==> config.mk <==
export PLATFORM = ihp-sg13g2
export DESIGN_NAME = mac_result_drain
export DESIGN_NICKNAME = d
export VERILOG_FILES = /design/src/rtl/mac_pkg.sv /design/src/rtl/requant_sat.sv /design/src/rtl/mac_result_drain.sv
export SDC_FILE = /design/constraint.sdc
export NUM_CORES = 1
export LEC_CHECK = 0
export BUFFER_PORTS_ARGS = -buffer_cell sg13g2_buf_2
export CORE_ASPECT_RATIO = 0.6
export CORE_MARGIN = 20
export CORE_UTILIZATION = 60
export CTS_CLUSTER_SIZE = 7
export DETAILED_ROUTE_END_ITERATION = 8
export PLACE_DENSITY = 0.83
export SETUP_SLACK_MARGIN = 0.4
export SLEW_MARGIN = 20
export SYNTH_ARGS = -nofsm -noshare
export SYNTH_HDL_FRONTEND = slang
export SYNTH_SLANG_ARGS = --single-unit
export TNS_END_PERCENT = 10
==> constraint.sdc <==
create_clock -name clk -period 10.47 [get_ports clk]
set_input_delay 0.5235 -clock clk [delete_from_list [all_inputs] [get_ports clk]]
set_output_delay 0.5235 -clock clk [all_outputs]
set_load 0.03 [all_outputs]
==> src/rtl/mac_pkg.sv <==
// Shared types, default widths and saturation helpers for the MAC result path.
package mac_pkg;

  localparam int unsigned NUM_PE      = 8;
  localparam int unsigned ACC_WIDTH   = 32;
  localparam int unsigned OUT_WIDTH   = 8;
  localparam int unsigned SHIFT_WIDTH = 5;

  typedef enum logic {
    IDLE  = 1'b0,
    DRAIN = 1'b1
  } drain_state_t;

  // Largest representable value of a w-bit signed number.
  function automatic longint sat_max(input int unsigned w);
    return (longint'(1) <<< (w - 1)) - longint'(1);
  endfunction

  // Smallest representable value of a w-bit signed number.
  function automatic longint sat_min(input int unsigned w);
    return -(longint'(1) <<< (w - 1));
  endfunction

endpackage

==> src/rtl/requant_sat.sv <==
// Combinational rounding right-shift plus signed saturation for one accumulator lane.
module requant_sat
  import mac_pkg::*;
#(
  parameter int unsigned ACC_W   = 32,
  parameter int unsigned OUT_W   = 8,
  parameter int unsigned SHIFT_W = 5
) (
  input  logic signed [ACC_W-1:0]   acc_i,
  input  logic        [SHIFT_W-1:0] shift_i,
  output logic signed [OUT_W-1:0]   data_c,
  output logic                      clip_c
);

  localparam int unsigned EXT_W = ACC_W + 1;
  localparam logic signed [EXT_W-1:0] MAX_V = EXT_W'(sat_max(OUT_W));
  localparam logic signed [EXT_W-1:0] MIN_V = EXT_W'(sat_min(OUT_W));

  int unsigned              s_eff;
  logic signed [EXT_W-1:0]  acc_ext;
  logic signed [EXT_W-1:0]  rnd;
  logic signed [EXT_W-1:0]  sum;
  logic signed [EXT_W-1:0]  res;

  // One extra bit keeps acc + half-LSB from overflowing before the shift.
  always_comb begin
    s_eff   = (32'(shift_i) > ACC_W - 1) ? ACC_W - 1 : 32'(shift_i);
    acc_ext = {acc_i[ACC_W-1], acc_i};
    rnd     = (s_eff == 0) ? '0 : (EXT_W'(1) <<< (s_eff - 1));
    sum     = acc_ext + rnd;
    res     = sum >>> s_eff;
    clip_c  = 1'b0;
    data_c  = OUT_W'(res);
    if (res > MAX_V) begin
      data_c = OUT_W'(MAX_V);
      clip_c = 1'b1;
    end else if (res < MIN_V) begin
      data_c = OUT_W'(MIN_V);
      clip_c = 1'b1;
    end
  end

endmodule

==> src/rtl/mac_result_drain.sv <==
// Captures a tile of MAC accumulators and streams requantized lanes out one per beat.
// Optional DRAIN_SAT_CNT_EN adds a per-drain saturation counter port.
module mac_result_drain #(
  parameter int unsigned NUM_PE      = 8,
  parameter int unsigned ACC_WIDTH   = 32,
  parameter int unsigned OUT_WIDTH   = 8,
  parameter int unsigned SHIFT_WIDTH = 5
) (
  input  logic                          clk,
  input  logic                          srst,
  input  logic                          acc_valid,
  input  logic [NUM_PE*ACC_WIDTH-1:0]   acc_data,
  input  logic [SHIFT_WIDTH-1:0]        shift_amt,
  output logic                          acc_ready,
  output logic                          out_valid,
  input  logic                          out_ready,
  output logic signed [OUT_WIDTH-1:0]   out_data,
  output logic                          out_last,
  output logic                          busy
`ifdef DRAIN_SAT_CNT_EN
  ,
  output logic [15:0]                   sat_count
`endif
);

  import mac_pkg::*;

  localparam int unsigned IDX_W = (NUM_PE > 1) ? $clog2(NUM_PE) : 1;

  drain_state_t                  state_q, state_d;
  logic [NUM_PE*ACC_WIDTH-1:0]   bank_q, bank_d;
  logic [SHIFT_WIDTH-1:0]        shift_q, shift_d;
  logic [IDX_W-1:0]              idx_q, idx_d;
  logic signed [OUT_WIDTH-1:0]   out_data_q, out_data_d;
  logic                          out_last_q, out_last_d;
  logic                          out_valid_q, out_valid_d;
  logic                          acc_ready_q, acc_ready_d;
  logic                          busy_q, busy_d;
  logic                          clip_q, clip_d;
`ifdef DRAIN_SAT_CNT_EN
  logic [15:0]                   sat_q, sat_d;
`endif

  logic [IDX_W-1:0]              idx_nxt;
  logic signed [ACC_WIDTH-1:0]   sel_acc;
  logic [SHIFT_WIDTH-1:0]        sel_shift;
  logic signed [OUT_WIDTH-1:0]   rq_data_c;
  logic                          rq_clip_c;
  logic                          hs;

  // In IDLE the requantizer looks at incoming lane 0 so it can be registered at capture;
  // in DRAIN it looks one lane ahead so the next beat is ready on the handshake edge.
  always_comb begin
    idx_nxt   = idx_q + IDX_W'(1);
    sel_acc   = (state_q == IDLE) ? acc_data[ACC_WIDTH-1:0]
                                  : bank_q[idx_nxt*ACC_WIDTH +: ACC_WIDTH];
    sel_shift = (state_q == IDLE) ? shift_amt : shift_q;
  end

  requant_sat #(
    .ACC_W   (ACC_WIDTH),
    .OUT_W   (OUT_WIDTH),
    .SHIFT_W (SHIFT_WIDTH)
  ) u_requant_sat (
    .acc_i   (sel_acc),
    .shift_i (sel_shift),
    .data_c  (rq_data_c),
    .clip_c  (rq_clip_c)
  );

  always_comb begin
    state_d    = state_q;
    bank_d     = bank_q;
    shift_d    = shift_q;
    idx_d      = idx_q;
    out_data_d = out_data_q;
    out_last_d = out_last_q;
    clip_d     = clip_q;
`ifdef DRAIN_SAT_CNT_EN
    sat_d      = sat_q;
`endif
    hs         = out_valid_q & out_ready;

    case (state_q)
      IDLE: begin
        if (acc_valid) begin
          state_d    = DRAIN;
          bank_d     = acc_data;
          shift_d    = shift_amt;
          idx_d      = '0;
          out_data_d = rq_data_c;
          clip_d     = rq_clip_c;
          out_last_d = (NUM_PE == 1);
`ifdef DRAIN_SAT_CNT_EN
          sat_d      = '0;
`endif
        end
      end
      DRAIN: begin
        if (hs) begin
`ifdef DRAIN_SAT_CNT_EN
          if (clip_q && (sat_q != 16'hFFFF)) sat_d = sat_q + 16'd1;
`endif
          if (out_last_q) begin
            state_d    = IDLE;
            out_data_d = '0;
            out_last_d = 1'b0;
            clip_d     = 1'b0;
          end else begin
            idx_d      = idx_nxt;
            out_data_d = rq_data_c;
            clip_d     = rq_clip_c;
            out_last_d = (idx_nxt == IDX_W'(NUM_PE - 1));
          end
        end
      end
      default: state_d = IDLE;
    endcase

    out_valid_d = (state_d == DRAIN);
    busy_d      = (state_d == DRAIN);
    acc_ready_d = (state_d == IDLE);
  end

  always_ff @(posedge clk) begin
    if (srst) begin
      state_q     <= IDLE;
      bank_q      <= '0;
      shift_q     <= '0;
      idx_q       <= '0;
      out_data_q  <= '0;
      out_last_q  <= 1'b0;
      out_valid_q <= 1'b0;
      acc_ready_q <= 1'b1;
      busy_q      <= 1'b0;
      clip_q      <= 1'b0;
`ifdef DRAIN_SAT_CNT_EN
      sat_q       <= '0;
`endif
    end else begin
      state_q     <= state_d;
      bank_q      <= bank_d;
      shift_q     <= shift_d;
      idx_q       <= idx_d;
      out_data_q  <= out_data_d;
      out_last_q  <= out_last_d;
      out_valid_q <= out_valid_d;
      acc_ready_q <= acc_ready_d;
      busy_q      <= busy_d;
      clip_q      <= clip_d;
`ifdef DRAIN_SAT_CNT_EN
      sat_q       <= sat_d;
`endif
    end
  end

  assign acc_ready = acc_ready_q;
  assign out_valid = out_valid_q;
  assign out_data  = out_data_q;
  assign out_last  = out_last_q;
  assign busy      = busy_q;
`ifdef DRAIN_SAT_CNT_EN
  assign sat_count = sat_q;
`endif

endmodule

* After elaboration in Yosys (flattened, before gate mapping) *
Cells that the tools add are included.

storage, ports and cells
  bits in latches = 0
  word-level logic and storage cells = 47
  memory bits (read-only) = 0
  memories = 0
  input bits = 265
  bits in writable memories = 0
  flip-flop bits (word level) = 275
  output and inout port bits = 12

cells by class
  bitwise operators = 3
  magnitude comparators = 2
  add/sub/neg operators = 3
  reduce and logical (&&, ||, !) cells = 4
  div/mod/pow operators = 0
  $mul = 0
  shift-type cells = 3
  multiplexer cells = 21
  equality and inequality tests = 4

operators by type and width
  kind                                                                              count
  256-bit by 9-bit indexed part select with 32-bit output                           1
  8-bit 2-to-1 mux                                                                  5
  32-bit by 33-bit adder with 33-bit output                                         1
  33-bit by 8-bit greater-than comparator with 1-bit output, second input constant  1
  33-bit by 8-bit less-than comparator with 1-bit output, second input constant     1
  33-bit 2-to-1 mux                                                                 1
  1-bit by 32-bit <<< shifter with 33-bit output, first input constant              1
  33-bit by 5-bit >>> shifter with 33-bit output                                    1
  32-bit 2-to-1 mux                                                                 1
  8-bit case mux with 2 select lines                                                1
  3-bit 2-to-1 mux                                                                  3
  1-bit 2-to-1 mux                                                                  6
  3-bit case mux with 2 select lines                                                1
  5-bit by 1-bit subtractor with 6-bit output, second input constant                1
  5-bit logical NOT                                                                 1
  5-bit 2-to-1 mux                                                                  1
  2-bit != test, second input constant                                              2
  1-bit case mux with 2 select lines                                                2
  2-bit AND reduction                                                               2
  3-bit by 1-bit adder with 3-bit output, second input constant                     1
  3-bit == test, second input constant                                              1
  3-bit AND reduction                                                               1
  2-bit by 1-bit != test with 1-bit output, second input constant                   1
  1-bit inverter                                                                    2
  1-bit bitwise AND                                                                 1

* Logic depth before layout (Yosys ltp) *
Gate-level depths: netlist (run 1).

  depth in word-level cells = 12
  mapped depth = 28
  mapped depth without buffers = 18

* Cells and area by module *
A second synthesis (run 1) with hierarchy kept.

second synthesis, totals
  cell total of the unflattened synthesis = 2780
  area total of the unflattened synthesis = 38227.9 um2

by module, submodules not included
  module            instances  seq. area each (um2)  area an instance (um2)  cells each
  mac_result_drain  1          13471.9               26070.8                 1588
  requant_sat       1          0.0                   12157.0                 1192

* Worst setup path after synthesis (run 1) *
No wires, ideal clock.

  kind = input port to flip-flop
  from = input shift_amt[4]
  to = register out_data_q[3] (netlist: out_data[3])
  required time = 10.334 ns
  stages on the path = 26
  library setup time = 0.136 ns
  slack = 6.898 ns
  data arrival time = 3.437 ns
  buffers on the path = 8
  cell sequence = buf_2 mux2_1 buf_4 or2_1 buf_2 nor4_2 o21ai_1 a221oi_1 nand3b_1 buf_2 nand4_1 a21o_1 buf_8 a21o_1 buf_2 a221oi_1 buf_2 a21oi_1 a221oi_1 nand4_1 nand3b_1 or4_1 buf_1 or3_1 o21ai_1 a221oi_1

on the way
  word-level cells in the longest chain between the ends = 12
  elaborated cells between the ends (all ways) = 15
  classes of those cells = add/sub: 2; order compare: 2; shift: 2; mux: 8; reduce/logical: 1

ends and longest elaborated chain
  what                                                    RTL line                 RTL
  from (decl)                                             mac_result_drain.sv:13   input logic [SHIFT_WIDTH-1:0] shift_amt,
  5-bit 2-to-1 mux *                                      mac_result_drain.sv:57   sel_shift = (state_q == IDLE) ? shift_amt : shift_q;
  5-bit by 1-bit subtractor with 6-bit output             requant_sat.sv:29        rnd = (s_eff == 0) ? '0 : (EXT_W'(1) <<< (s_eff - 1));
  1-bit by 32-bit <<< shifter with 33-bit output          requant_sat.sv:29
  33-bit 2-to-1 mux                                       requant_sat.sv:29
  32-bit by 33-bit adder with 33-bit output               requant_sat.sv:30        sum = acc_ext + rnd;
  33-bit by 5-bit >>> shifter with 33-bit output *        requant_sat.sv:31        res = sum >>> s_eff;
  33-bit by 8-bit less-than comparator with 1-bit output  requant_sat.sv:37        end else if (res < MIN_V) begin
  8-bit 2-to-1 mux                                        requant_sat.sv:37
  8-bit 2-to-1 mux *                                      requant_sat.sv:34        if (res > MAX_V) begin
  8-bit 2-to-1 mux                                        mac_result_drain.sv:104  if (out_last_q) begin
  8-bit 2-to-1 mux                                        mac_result_drain.sv:100  if (hs) begin
  8-bit case mux with 2 select lines *                    mac_result_drain.sv:84   case (state_q)
  to (signal assigned)                                    mac_result_drain.sv:145  out_data_q <= out_data_d;
  to (decl)                                               mac_result_drain.sv:34   logic signed [OUT_WIDTH-1:0] out_data_q, out_data_d;

Every way passes the cells marked *; elsewhere a longest branch is shown, timed or not. The select of a mux whose other input is x is not followed.
A chain may end at the register's enable or synchronous reset.

* Worst setup path after layout (run 1) *
  from = register idx_q[2]
  to = register out_data_q[3] (netlist: out_data[3])

on the way
  word-level cells in the longest chain between the ends = 11
  elaborated cells between the ends (all ways) = 13
  classes of those cells = add/sub: 2; order compare: 2; shift: 2; mux: 7

ends and longest elaborated chain
  what                                                       RTL line                 RTL
  from (decl)                                                mac_result_drain.sv:33   logic [IDX_W-1:0] idx_q, idx_d;
  from (signal assigned)                                     mac_result_drain.sv:144  idx_q <= idx_d;
  3-bit by 1-bit adder with 3-bit output *                   mac_result_drain.sv:54   idx_nxt = idx_q + IDX_W'(1);
  256-bit by 9-bit indexed part select with 32-bit output *  mac_result_drain.sv:56   : bank_q[idx_nxt*ACC_WIDTH +: ACC_WIDTH];
  32-bit 2-to-1 mux *                                        mac_result_drain.sv:55   sel_acc = (state_q == IDLE) ? acc_data[ACC_WIDTH-1:0]
  32-bit by 33-bit adder with 33-bit output *                requant_sat.sv:30
  33-bit by 5-bit >>> shifter with 33-bit output *           requant_sat.sv:31
  33-bit by 8-bit less-than comparator with 1-bit output     requant_sat.sv:37
  8-bit 2-to-1 mux                                           requant_sat.sv:37
  8-bit 2-to-1 mux *                                         requant_sat.sv:34
  8-bit 2-to-1 mux                                           mac_result_drain.sv:104
  8-bit 2-to-1 mux                                           mac_result_drain.sv:100
  8-bit case mux with 2 select lines *                       mac_result_drain.sv:84

Marks and branches as above.

==> results of run 1 <==
power groups by stage:
stage / registers (µW) / logic (µW) / clock network (µW)
2_1_floorplan: 1520 / 345 / 0
3_5_place_dp: 1530 / 495 / 0
5_1_grt: 1520 / 553 / 1060
3_3_place_gp: 1520 / 483 / 0
4_1_cts: 1520 / 499 / 1030
6_report: 1520 / 527 / 1030
registers in the layout (all words and copies together), names as in the netlist:
signal and cells:
acc_ready 1, bank_q 256, busy 1, idx_q 3
out_data 8, out_last 1, shift_q 5
worst paths after layout:
kind	to	slack (ns)	depth (start not counted)
max reg2reg	out_data[3]	4.67	25
min	bank_q[100]	0.30	2
max	out_data[3]	4.67	25
min reg2reg	bank_q[100]	0.30	2
layer usage:
metal | share of wire, % | global-route usage (%) | vias up
Metal5 | 5.5 | 2.91 | -
Metal4 | 8.6 | 1.89 | 297
Metal3 | 45 | 28.5 | 1785
Metal2 | 41 | 36.7 | 10700
Metal1 | - | - | 10700
cells by family after synthesis:
kind of cell | after synthesis | synth area share, %
compound gates | 733 | 19.5
simple gates | 1231 | 26.5
mux | 142 | 8.27
buf+inv | 375 | 8.89
flops | 275 | 34.8
xor+xnor | 55 | 2.06
other cells | 1 | 0.0187
worst max-delay path: cells and delay by family, from the launching register on:
family	cells	cell delay (ns)
AOI/OAI and AO/OA	11	2.75
and+or+nand+nor	7	1.36
buffers and inverters	7	1.34
DFF	1	0.19
stage by stage:
stage	area (µm²)	setup WS, ns	total power, µW	utilization, %	std cells
floorplan	40700	6.90	1860	-	3086
global placement	41900	5.37	2010	66.4	3293
detailed placement	41900	5.13	2020	66.4	3293
CTS	44200	5.09	3040	69.9	3343
global route	44200	4.58	3140	69.9	3343
finish	44200	4.67	3080	69.9	3343
synth_stat cells (all sizes together):
library cell  instances
dfrbpq              275
and2                 59
xnor2                41
a21o                 61
xor2                 14
nor3                 55
nand3                65
mux4                 31
nand2               664
tiehi                 1
and4                  9
and3                 22
nor2b                50
nor2                141
buf                 332
nand2b               30
or3                  14
o21ai               124
or4                   8
a22oi                40
inv                  43
nand4                38
a221oi               99
a21oi               409
or2                  27
nand3b               23
nor4                 26
mux2                111
cell type report:
type                    count  area [µm²]  share of cell area [%]
repair buffers            539        4410                    9.98
inverters                  43         240                   0.542
multi-input cells        2161       21800                    49.4
flip-flops and latches    275       13500                    30.5
clock buffers              50        2270                    5.13
tie cells                 275        2000                    4.51
==> key figures, run 1 <==
Worst setup path
  – WP data required: 10.59 ns
  – Worst Path Arrival: slightly below 6 ns
  – Reg-to-reg startpoint: idx_q[2]
  – Most used cell, CP: buf_1
  – Worst Setup Start Kind: flop
  – Worst Setup End Kind: flop
  – Worst Path Max Fanout: 8
  – Max stage delay cell, worst path: a221oi_1
  – CP peak stage delay: between 0.5 and 0.6 ns
  – Setup Crit Path Kind: reg -> reg
  – Worst Setup SP: idx_q[2]

Power and ir drop
  – Sw Share: ~23%
  – P_leak: 1.43 µW
  – Clock power share: approximately 34%
  – Power per cell area: around 70 nW/µm²
  – Peak VDD IR: ~0.0034 V
  – Internal power component: between 2000 and 2500 µW
  – Logic pwr share: approximately 17%
  – Seq pwr share: between 40 and 50%
  – P_sw: between 700 and 800 µW

Synth
  – Mapped cell area: around 39000 µm²
  – Synth area leader: dfrbpq_1
  – Cells after Synth: 2812
  – Mean Syn Cell Area: roughly 14 µm²
  – FF+latch count, synth: around 280
  – Sequential-to-total area share from yosys stat: 34.8%
  – Synth cell types: 43
  – Synth warnings: 1
  – Top cell type's share of synthesized area: approximately a third
  – Top cells by area, synth: dfrbpq_1, nand2_1, a21oi_1

Die
  – Initial Util: around three fifths
  – CORE AREA: 63200 µm²
  – Die Wd: approximately 370 µm
  – Die area: just under 90000 µm²
  – Die Span Y: roughly 240 µm
  – Row count: just over 50
  – Tap Count: 0
  – Top Ports: around 280

Layout
  – Layout Nets: 3609
  – Layout fillers: approximately 3000
  – Share of cells above drive strength 1: approximately 11%
  – Commonest non-fill, non-tap cell in the layout: nand2_1
  – ANT cells: 0
  – Most frequent cells in the layout: nand2_1, a21oi_1, buf_2, dfrbpq_1, tiehi
  – Synth-to-layout area growth: 14.1%

STA
  – RSZ-0062 raised after global routing: false
  – Final Cycle Share: about 55%
  – WHS: 0.298 ns
  – Highest Clock Rate: ~170 MHz
  – Clock Skew: roughly 0.0053 ns
  – Fin. Hold Viols: 0
  – Slew Viols, Final: 0
  – Worst slew pin tran: between 0.9 and 1 ns
  – Final setup vio count: 0
  – Min Tclk post-route: ~5.8 ns
  – Max-fanout violation count: 0
  – Final setup TNS: 0 ns
  – Worst rel slew slack: 64.0%

Detailed routing
  – Vias: roughly 24000
  – WL/cell: between 30 and 40 µm
  – Final ANT Viol Nets: 0
  – Drt total wl: around 120000 µm
  – Pre-Repair DR Iteration Count: 7
  – Metal4 WL: approximately 10000 µm
  – Metal2 Wirelength: around 50000 µm
  – Drc violations: 0
  – Iter 0 DRT Violations: roughly 2500
  – Metal3 WL post-DR: roughly 53000 µm
  – Vias per cell: a little over 7

Worst hold path
  – Min-delay src: bank_q[100]
  – Hold Path Class: reg -> reg

Placement
  – # port buffers: between 200 and 300
  – Placer Congestion: around 0.7
  – Post-DP HPWL: between 90000 and 100000 µm

Run
  – Max Cap Viol: 0

Clock tree
  – CTS sink count: ~280
  – Clock transition at the registers of the reported paths: about 0.02 ns
  – Max Root-Sink Buffers: 3
  – H-tree levels: 3
  – Num CTS Buffers: 49
  – Clock latency on the worst-skew pair: ~0.27 ns
  – CTS Root Cell: buf_16
  – Post-CTS Hold Buffers: 0
  – CTS tree: done
  – # resized after CTS: 0
  – Setup bufs post-CTS: 0

Global route
  – GRT Resource Usage Total: around 17%
  – Initial antenna violation count: 0
  – Largest net degree at the start of global routing: 9
  – Vias in the first global route: ~23000
  – Grt total ovfl: 0
  – First-pass GRT wire length: around 170000 µm

Run status
  – Status: finished clean
(Power assumes the default switching activity.)
==> inputs of run 2 (changes only) <==
--- a/config.mk
+++ b/config.mk
@@ -5,13 +5,14 @@
 export SDC_FILE = /design/constraint.sdc
 export NUM_CORES = 1
 export LEC_CHECK = 0
+export ABC_AREA = 1
 export BUFFER_PORTS_ARGS = -buffer_cell sg13g2_buf_2
 export CORE_ASPECT_RATIO = 0.6
 export CORE_MARGIN = 20
-export CORE_UTILIZATION = 60
+export CORE_UTILIZATION = 53
 export CTS_CLUSTER_SIZE = 7
 export DETAILED_ROUTE_END_ITERATION = 8
-export PLACE_DENSITY = 0.83
+export PLACE_DENSITY = 0.79
 export SETUP_SLACK_MARGIN = 0.4
 export SLEW_MARGIN = 20
 export SYNTH_ARGS = -nofsm -noshare
==> constraint.sdc (replaced) <==
create_clock -name clk -period 4.9 [get_ports clk]
set_input_delay 0.245 -clock clk [delete_from_list [all_inputs] [get_ports clk]]
set_output_delay 0.245 -clock clk [all_outputs]
set_load 0.03 [all_outputs]
==> key figures, run 2 <==
STA
  – RSZ-0062 raised after global routing: false (unchanged)
  – Worst rel slew slack: 82.3% (was 64.0%)
  – Final Cycle Share: 86.5% (was 55.4%)
  – Max-fanout violation count: 0 (unchanged)
  – Slew Viols, Final: 0 (unchanged)
  – Min Tclk post-route: 4.24 ns (was 5.80 ns)
  – Final setup vio count: 0 (unchanged)
  – WHS: 0.142 ns (was 0.298 ns)
  – Clock Skew: 0.00718 ns (was 0.00533 ns)
  – Highest Clock Rate: 236 MHz (was 173 MHz)
  – Fin. Hold Viols: 0 (unchanged)
  – Final setup TNS: 0 ns (unchanged)
  – Worst slew pin tran: 0.443 ns (was 0.903 ns)

Synth
  – Mapped cell area: 31400 µm² (was 38700 µm²)
  – Top cell type's share of synthesized area: 43.0% (was 34.8%)
  – Compound-Gate Fraction of Synth Area: 24.9% (was 19.5%)
  – Post-synthesis mux area share: 0.469% (was 8.27%)
  – Commonest cells post-synth: a21oi_1, o21ai_1, inv_1, dfrbpq_1, nand2_1 (was nand2_1, a21oi_1, dfrbpq_1, buf_1, nor2_1)
  – Largest family of logic cells by synthesized area: compound AO/OA/AOI/OAI gates (was simple AND/OR/NAND/NOR gates)
  – Synth warnings: 1 (unchanged)
  – Ys flop type: dfrbpq_1 (unchanged)
  – Sequential-to-total area share from yosys stat: 43.0% (was 34.8%)
  – Cells after Synth: 2292 (was 2812)
  – Synth area leader: dfrbpq_1 (unchanged)
  – Top cells by area, synth: dfrbpq_1, a21oi_1, o21ai_1 (was dfrbpq_1, nand2_1, a21oi_1)
  – Post-synthesis xor/xnor area fraction: 1.43% (was 2.06%)
  – Cell with the most instances after synthesis: a21oi_1 (was nand2_1)
  – FF+latch count, synth: 275 (unchanged)
  – Simple-Gate Fraction of Synth Area: 17.6% (was 26.5%)
  – Mean Syn Cell Area: 13.7 µm² (was 13.8 µm²)
  – Synth cell types: 39 (was 43)

Power and ir drop
  – Power per cell area: 169 nW/µm² (was 69.6 nW/µm²)
  – Peak VDD IR: 0.00464 V (was 0.00339 V)
  – P_leak: 1.46 µW (was 1.43 µW)

Die
  – Die Wd: 354 µm (was 368 µm)
  – Die area: 80900 µm² (was 87200 µm²)
  – Tap Count: 0 (unchanged)
  – Initial Util: 54.0% (was 61.3%)
  – Row count: 49 (was 51)
  – Top Ports: 277 (unchanged)
  – Die Span Y: 228 µm (was 237 µm)
  – CORE AREA: 58100 µm² (was 63200 µm²)

Worst setup path
  – WP data required: 5.04 ns (was 10.59 ns)
  – Max stage delay cell, worst path: dfrbpq_1 (was a221oi_1)
  – Worst Setup Start Kind: flop (unchanged)
  – Setup Crit Path Kind: reg -> reg (unchanged)
  – CP peak stage delay: 0.19 ns (was 0.58 ns)
  – Worst Setup End Kind: flop (unchanged)
  – Reg-to-reg startpoint: idx_q[1] (was idx_q[2])
  – Worst Path Max Fanout: 8 (unchanged)
  – Most used cell, CP: nand2_2 (was buf_1)
  – Worst Path Arrival: 4.38 ns (was 5.91 ns)
  – Worst Setup SP: idx_q[1] (was idx_q[2])

Global route
  – Initial antenna violation count: 0 (unchanged)
  – Largest net degree at the start of global routing: 9 (unchanged)
  – GRT Resource Usage Total: 12.6% (was 17.3%)
  – Vias in the first global route: 17700 (was 22800)
  – Grt total ovfl: 0 (unchanged)
  – First-pass GRT wire length: 120000 µm (was 173000 µm)

Clock tree
  – H-tree levels: 3 (unchanged)
  – Max Root-Sink Buffers: 3 (unchanged)
  – Clock latency on the worst-skew pair: 0.27 ns (about the same)
  – CTS sink count: 275 (unchanged)
  – CTS Root Cell: buf_16 (unchanged)
  – Num CTS Buffers: 49 (unchanged)
  – CTS tree: done (unchanged)
  – Post-CTS Hold Buffers: 0 (unchanged)
  – Clock transition at the registers of the reported paths: 0.03 ns (was 0.02 ns)

Layout
  – Synth-to-layout area growth: 22.4% (was 14.1%)
  – Design area: 38400 µm² (was 44200 µm²)
  – Layout fillers: 2957 (was 3022)
  – ANT cells: 0 (unchanged)
  – Layout Nets: 3252 (was 3609)
  – Commonest non-fill, non-tap cell in the layout: o21ai_1 (was nand2_1)
  – Share of cells above drive strength 1: 17.8% (was 11.0%)
  – Reg area: 13500 µm² (about the same)
  – Most frequent cells in the layout: o21ai_1, a21oi_1, inv_1, buf_2, tiehi (was nand2_1, a21oi_1, buf_2, dfrbpq_1, tiehi)
  – Max reg flops: 256 (unchanged)
  – Area occupied by multi-input gates: 14000 µm² (was 21800 µm²)
  – Most flop-heavy register: bank_q (unchanged)

Detailed routing
  – Drt total wl: 80200 µm (was 119000 µm)
  – DR top layer: Metal5 (unchanged)
  – Vias per cell: 5.90 (was 7.05)
  – Vias: 17600 (was 23600)
  – WL/cell: 26.9 µm (was 35.6 µm)
  – Metal2 Wirelength: 38100 µm (was 48700 µm)
  – Final ANT Viol Nets: 0 (unchanged)
  – Metal4 WL: 3870 µm (was 10200 µm)
  – Iter 0 DRT Violations: 1139 (was 2499)
  – Pre-Repair DR Iteration Count: 5 (was 7)
  – Drc violations: 0 (unchanged)
  – Metal3 WL post-DR: 37700 µm (was 53500 µm)

Worst hold path
  – Min-delay src: acc_data[174] (was bank_q[100])
  – Hold Path Class: in -> reg (was reg -> reg)

Run
  – Max Cap Viol: 0 (unchanged)

Run status
  – Status: finished clean (unchanged)

Placement
  – Post-DP HPWL: 65500 µm (was 99700 µm)
  – Placer Congestion: 0.605 (was 0.706)
  – Placed cell areas: 35500 µm² (was 41900 µm²)
  – # port buffers: 276 (unchanged)
-- run 2: changes by cell type after synthesis, sizes merged, moves of 64 or more --
cell,previous run,this run
inv,43,342
mux2,111,8
o21ai,124,330
a21oi,409,345
nand2,664,338
buf,332,166
a221oi,99,10
a22oi,40,129
-- run 2: metrics by stage --
step	utilization, %	total power (µW)	cells	setup slack [ns]
after floorplan	-	3950	2566	1.20
after global placement	61.1	4190	2899	0.440
after detailed placement	61.1	4220	2899	0.203
after CTS	65.2	6420	2955	0.404
after global routing	66.1	6660	2986	0.344
final	66.1	6470	2986	0.660
-- run 2: cell families (layout without fill, tap and decap cells) --
| logic type | Yosys count | count (layout) |
|---|---|---|
| AOI/OAI and AO/OA | 820 | 820 |
| xor gates and xnor gates | 31 | 31 |
| buffers and inverters | 508 | 928 |
| DFF | 275 | 275 |
| muxes | 8 | 8 |
| other | 1 | 275 |
| and+or+nand+nor | 649 | 649 |
-- run 2: layout make-up --
class / count / area share (%)
multi-input combinational: 1508 / 36.5
sequential: 275 / 35.1
timing repair buffer: 536 / 12.1
clock buffer: 50 / 5.91
tie: 275 / 5.20
inverter: 342 / 5.16
-- run 2: what timing repair did --
| action | 4_1_cts | 5_1_grt |
|---|---|---|
| hold endpoints to repair | 0 | 0 |
| setup buffers | 6 | 31 |
| resized for setup | 3 | 67 |
| pin swaps | 2 | 28 |
| setup endpoints to repair | 7 | 7 |
-- run 2: worst paths after layout --
kind | to | slack (ns) | depth (start not counted)
setup reg to reg | out_data[6] | 0.66 | 48
hold / removal | bank_q[174] | 0.14 | 3
hold reg to reg | bank_q[13] | 0.29 | 2
setup / recovery | out_data[6] | 0.66 | 48
-- run 2: power by group --
group / switching (µW) / total, µW / internal (µW)
Clock: 720 / 2200 / 1480
Combinational: 615 / 957 / 342
Sequential: 66.7 / 3310 / 3240
Total: 1400 / 6470 / 5070
-- run 2: routing by layer --
layer / vias to the layer above / global-route usage (%)
Metal4: 39 / 0.133
Metal5: - / 0.155
Metal1: 8890 / -
Metal2: 8001 / 29.0
Metal3: 700 / 21.7
-- run 2: critical path, delay by kind of cell (launching register included) --
| family | cells | cell delay (ns) |
|---|---|---|
| compound gates | 4 | 0.47 |
| xor+xnor | 1 | 0.15 |
| buf+inv | 4 | 0.41 |
| flops | 1 | 0.19 |
| simple gates | 39 | 2.87 |
==> inputs of run 3 (changes only) <==
--- a/config.mk
+++ b/config.mk
@@ -13,6 +13,7 @@
 export CTS_CLUSTER_SIZE = 7
 export DETAILED_ROUTE_END_ITERATION = 8
 export PLACE_DENSITY = 0.79
+export REMOVE_ABC_BUFFERS = 1
 export SETUP_SLACK_MARGIN = 0.4
 export SLEW_MARGIN = 20
 export SYNTH_ARGS = -nofsm -noshare
==> key figures, run 3 (synthesized netlist as in run 2, its figures left out) <==
Detailed routing
  – Metal2 Wirelength: 37500 µm (was 38100 µm)
  – Drc violations: 0 (unchanged)
  – WL/cell: 26.3 µm (was 26.9 µm)
  – Metal3 WL post-DR: 37200 µm (was 37700 µm)
  – Iter 0 DRT Violations: 874 (was 1139)
  – Drt total wl: 79100 µm (was 80200 µm)
  – Metal4 WL: 3340 µm (was 3870 µm)
  – Vias: 17400 (was 17600)
  – Vias per cell: 5.80 (was 5.90)
  – Pre-Repair DR Iteration Count: 7 (was 5)
  – Final ANT Viol Nets: 0 (unchanged)

Die
  – Die Wd: 354 µm (unchanged)
  – Die Span Y: 228 µm (unchanged)
  – Die area: 80900 µm² (unchanged)
  – Row count: 49 (unchanged)
  – Tap Count: 0 (unchanged)
  – Top Ports: 277 (unchanged)
  – CORE AREA: 58100 µm² (unchanged)
  – Initial Util: 54.0% (unchanged)

Global route
  – Gr busiest metal: Metal2 (unchanged)
  – Metal4 GRT Util: 0.213% (was 0.133%)
  – Metal3 usage: 21.6% (was 21.7%)
  – Metal2 GRT Util: 28.0% (was 29.0%)
  – Vias in the first global route: 17700 (about the same)
  – Initial antenna violation count: 0 (unchanged)
  – GRT Resource Usage Total: 12.4% (was 12.6%)
  – First-pass GRT wire length: 119000 µm (was 120000 µm)
  – Largest net degree at the start of global routing: 9 (unchanged)
  – Grt total ovfl: 0 (unchanged)

STA
  – Final setup TNS: 0 ns (unchanged)
  – Highest Clock Rate: 236 MHz (about the same)
  – Worst slew pin tran: 0.402 ns (was 0.443 ns)
  – RSZ-0062 raised after global routing: false (unchanged)
  – Slew Viols, Final: 0 (unchanged)
  – Worst rel slew slack: 84.0% (was 82.3%)
  – Final setup vio count: 0 (unchanged)
  – Clock Skew: 0.00751 ns (was 0.00718 ns)
  – Min Tclk post-route: 4.24 ns (about the same)
  – Max-fanout violation count: 0 (unchanged)
  – WHS: 0.139 ns (was 0.142 ns)
  – Final Cycle Share: 86.5% (about the same)
  – Fin. Hold Viols: 0 (unchanged)

Worst setup path
  – Reg-to-reg startpoint: busy (was idx_q[1])
  – WP data required: 5.05 ns (was 5.04 ns)
  – Reg-to-Reg End: out_data[5] (was out_data[6])
  – Worst Path Arrival: 4.39 ns (was 4.38 ns)
  – Worst Path Max Fanout: 7 (was 8)
  – Critical Path Sink: out_data[5] (was out_data[6])
  – Most used cell, CP: nand2_2 (unchanged)
  – Setup Crit Path Kind: reg -> reg (unchanged)
  – Max stage delay cell, worst path: dfrbpq_2 (was dfrbpq_1)
  – Worst Setup SP: busy (was idx_q[1])
  – Reg2Reg Setup Slack: 0.66 ns (about the same)
  – Worst Setup End Kind: flop (unchanged)
  – Worst Setup Start Kind: flop (unchanged)
  – CP peak stage delay: 0.20 ns (was 0.19 ns)
  – Worst r2r path cells: 55 (was 48)

Layout
  – Layout Nets: 3272 (was 3252)
  – Max reg flops: 256 (unchanged)
  – Share of cells above drive strength 1: 17.7% (was 17.8%)
  – Design area: 38500 µm² (was 38400 µm²)
  – Commonest non-fill, non-tap cell in the layout: o21ai_1 (unchanged)
  – Area occupied by multi-input gates: 14000 µm² (about the same)
  – ANT cells: 0 (unchanged)
  – Most frequent cells in the layout: o21ai_1, a21oi_1, inv_1, buf_2, tiehi (unchanged)
  – Synth-to-layout area growth: 22.7% (was 22.4%)
  – Layout fillers: 3012 (was 2957)
  – Most flop-heavy register: bank_q (unchanged)
  – Reg area: 13500 µm² (about the same)

Clock tree
  – Num CTS Buffers: 49 (unchanged)
  – Post-CTS Hold Buffers: 0 (unchanged)
  – Clock latency on the worst-skew pair: 0.27 ns (about the same)
  – CTS Root Cell: buf_16 (unchanged)
  – CTS sink count: 275 (unchanged)
  – H-tree levels: 3 (unchanged)
  – Clock transition at the registers of the reported paths: 0.03 ns (about the same)
  – Max Root-Sink Buffers: 3 (unchanged)
  – CTS tree: done (unchanged)

Worst hold path
  – Hold Path Class: in -> reg (unchanged)

Placement
  – # port buffers: 276 (unchanged)
  – Post-DP HPWL: 64400 µm (was 65500 µm)
  – Placed cell areas: 35500 µm² (about the same)
  – Placer Congestion: 0.614 (was 0.605)

Run status
  – Status: finished clean (unchanged)

Power and ir drop
  – Peak VDD IR: 0.00549 V (was 0.00464 V)
  – P_leak: 1.44 µW (was 1.46 µW)
  – Internal power component: 5070 µW (about the same)
  – P_sw: 1400 µW (about the same)
  – Power per cell area: 168 nW/µm² (was 169 nW/µm²)
  – Sw Share: 21.7% (about the same)
  – Logic pwr share: 15.0% (was 14.8%)
  – Seq pwr share: 51.1% (about the same)
  – Clock power share: 34.0% (was 34.1%)

Run
  – Max Cap Viol: 0 (unchanged)
## run 3: area by class of cell
| cell class | count | area share [%] |
|---|---|---|
| flip-flops and latches | 275 | 35.0 |
| multi-input cells | 1508 | 36.4 |
| tie cells | 275 | 5.19 |
| clock buffers | 50 | 5.89 |
| repair buffers | 556 | 12.3 |
| inverters | 342 | 5.14 |
## run 3: metrics by stage
step                std cells  setup WS (ns)  util [%]  power [µW]
floorplan                2400         -10.12         -        3980
global placement         2903          0.414      61.2        4190
detailed placement       2903          0.333      61.2        4220
CTS                      2957          0.401      65.2        6420
global route             3006          0.339      66.3        6670
finish                   3006          0.659      66.3        6470
## run 3: timing repair
action,4_1_cts,5_1_grt
endpoints found under the setup margin,7,7
setup buffers,4,49
gates resized for setup,0,65
pin swaps,2,33
## run 3: worst min-delay path by stage
| stage | to | from | cells past startpoint | slack [ns] |
|---|---|---|---|---|
| floorplan | bank_q[0] | bank_q[0] | 2 | 0.27 |
| global placement | bank_q[3] | bank_q[3] | 2 | 0.28 |
| detailed placement | bank_q[4] | bank_q[4] | 2 | 0.28 |
| CTS | bank_q[111] | acc_data[111] | 3 | 0.1 |
| global route | bank_q[182] | acc_data[182] | 3 | 0.10 |
| finish | bank_q[182] | acc_data[182] | 3 | 0.14 |
## run 3: power by group through the flow
stage	clock, µW	combinational (µW)	sequential, µW
final	2200	968	3310
after CTS	2210	904	3300
after floorplan	0	660	3320
after global routing	2300	1060	3320
after detailed placement	0	896	3320
after global placement	0	875	3320
## run 3: layer usage
layer	up-vias	share of wire (%)
Metal1	8935	-
Metal2	7879	47
Metal3	584	47
Metal4	43	4.2
Metal5	-	1.3
## run 3: worst max-delay path, delay by kind of cell (launching register included)
kind | cells | cell delay [ns]
AOI/OAI and AO/OA | 2 | 0.11
xor gates and xnor gates | 1 | 0.13
buffers and inverters | 7 | 0.65
DFF | 1 | 0.20
and+or+nand+nor | 45 | 3.00
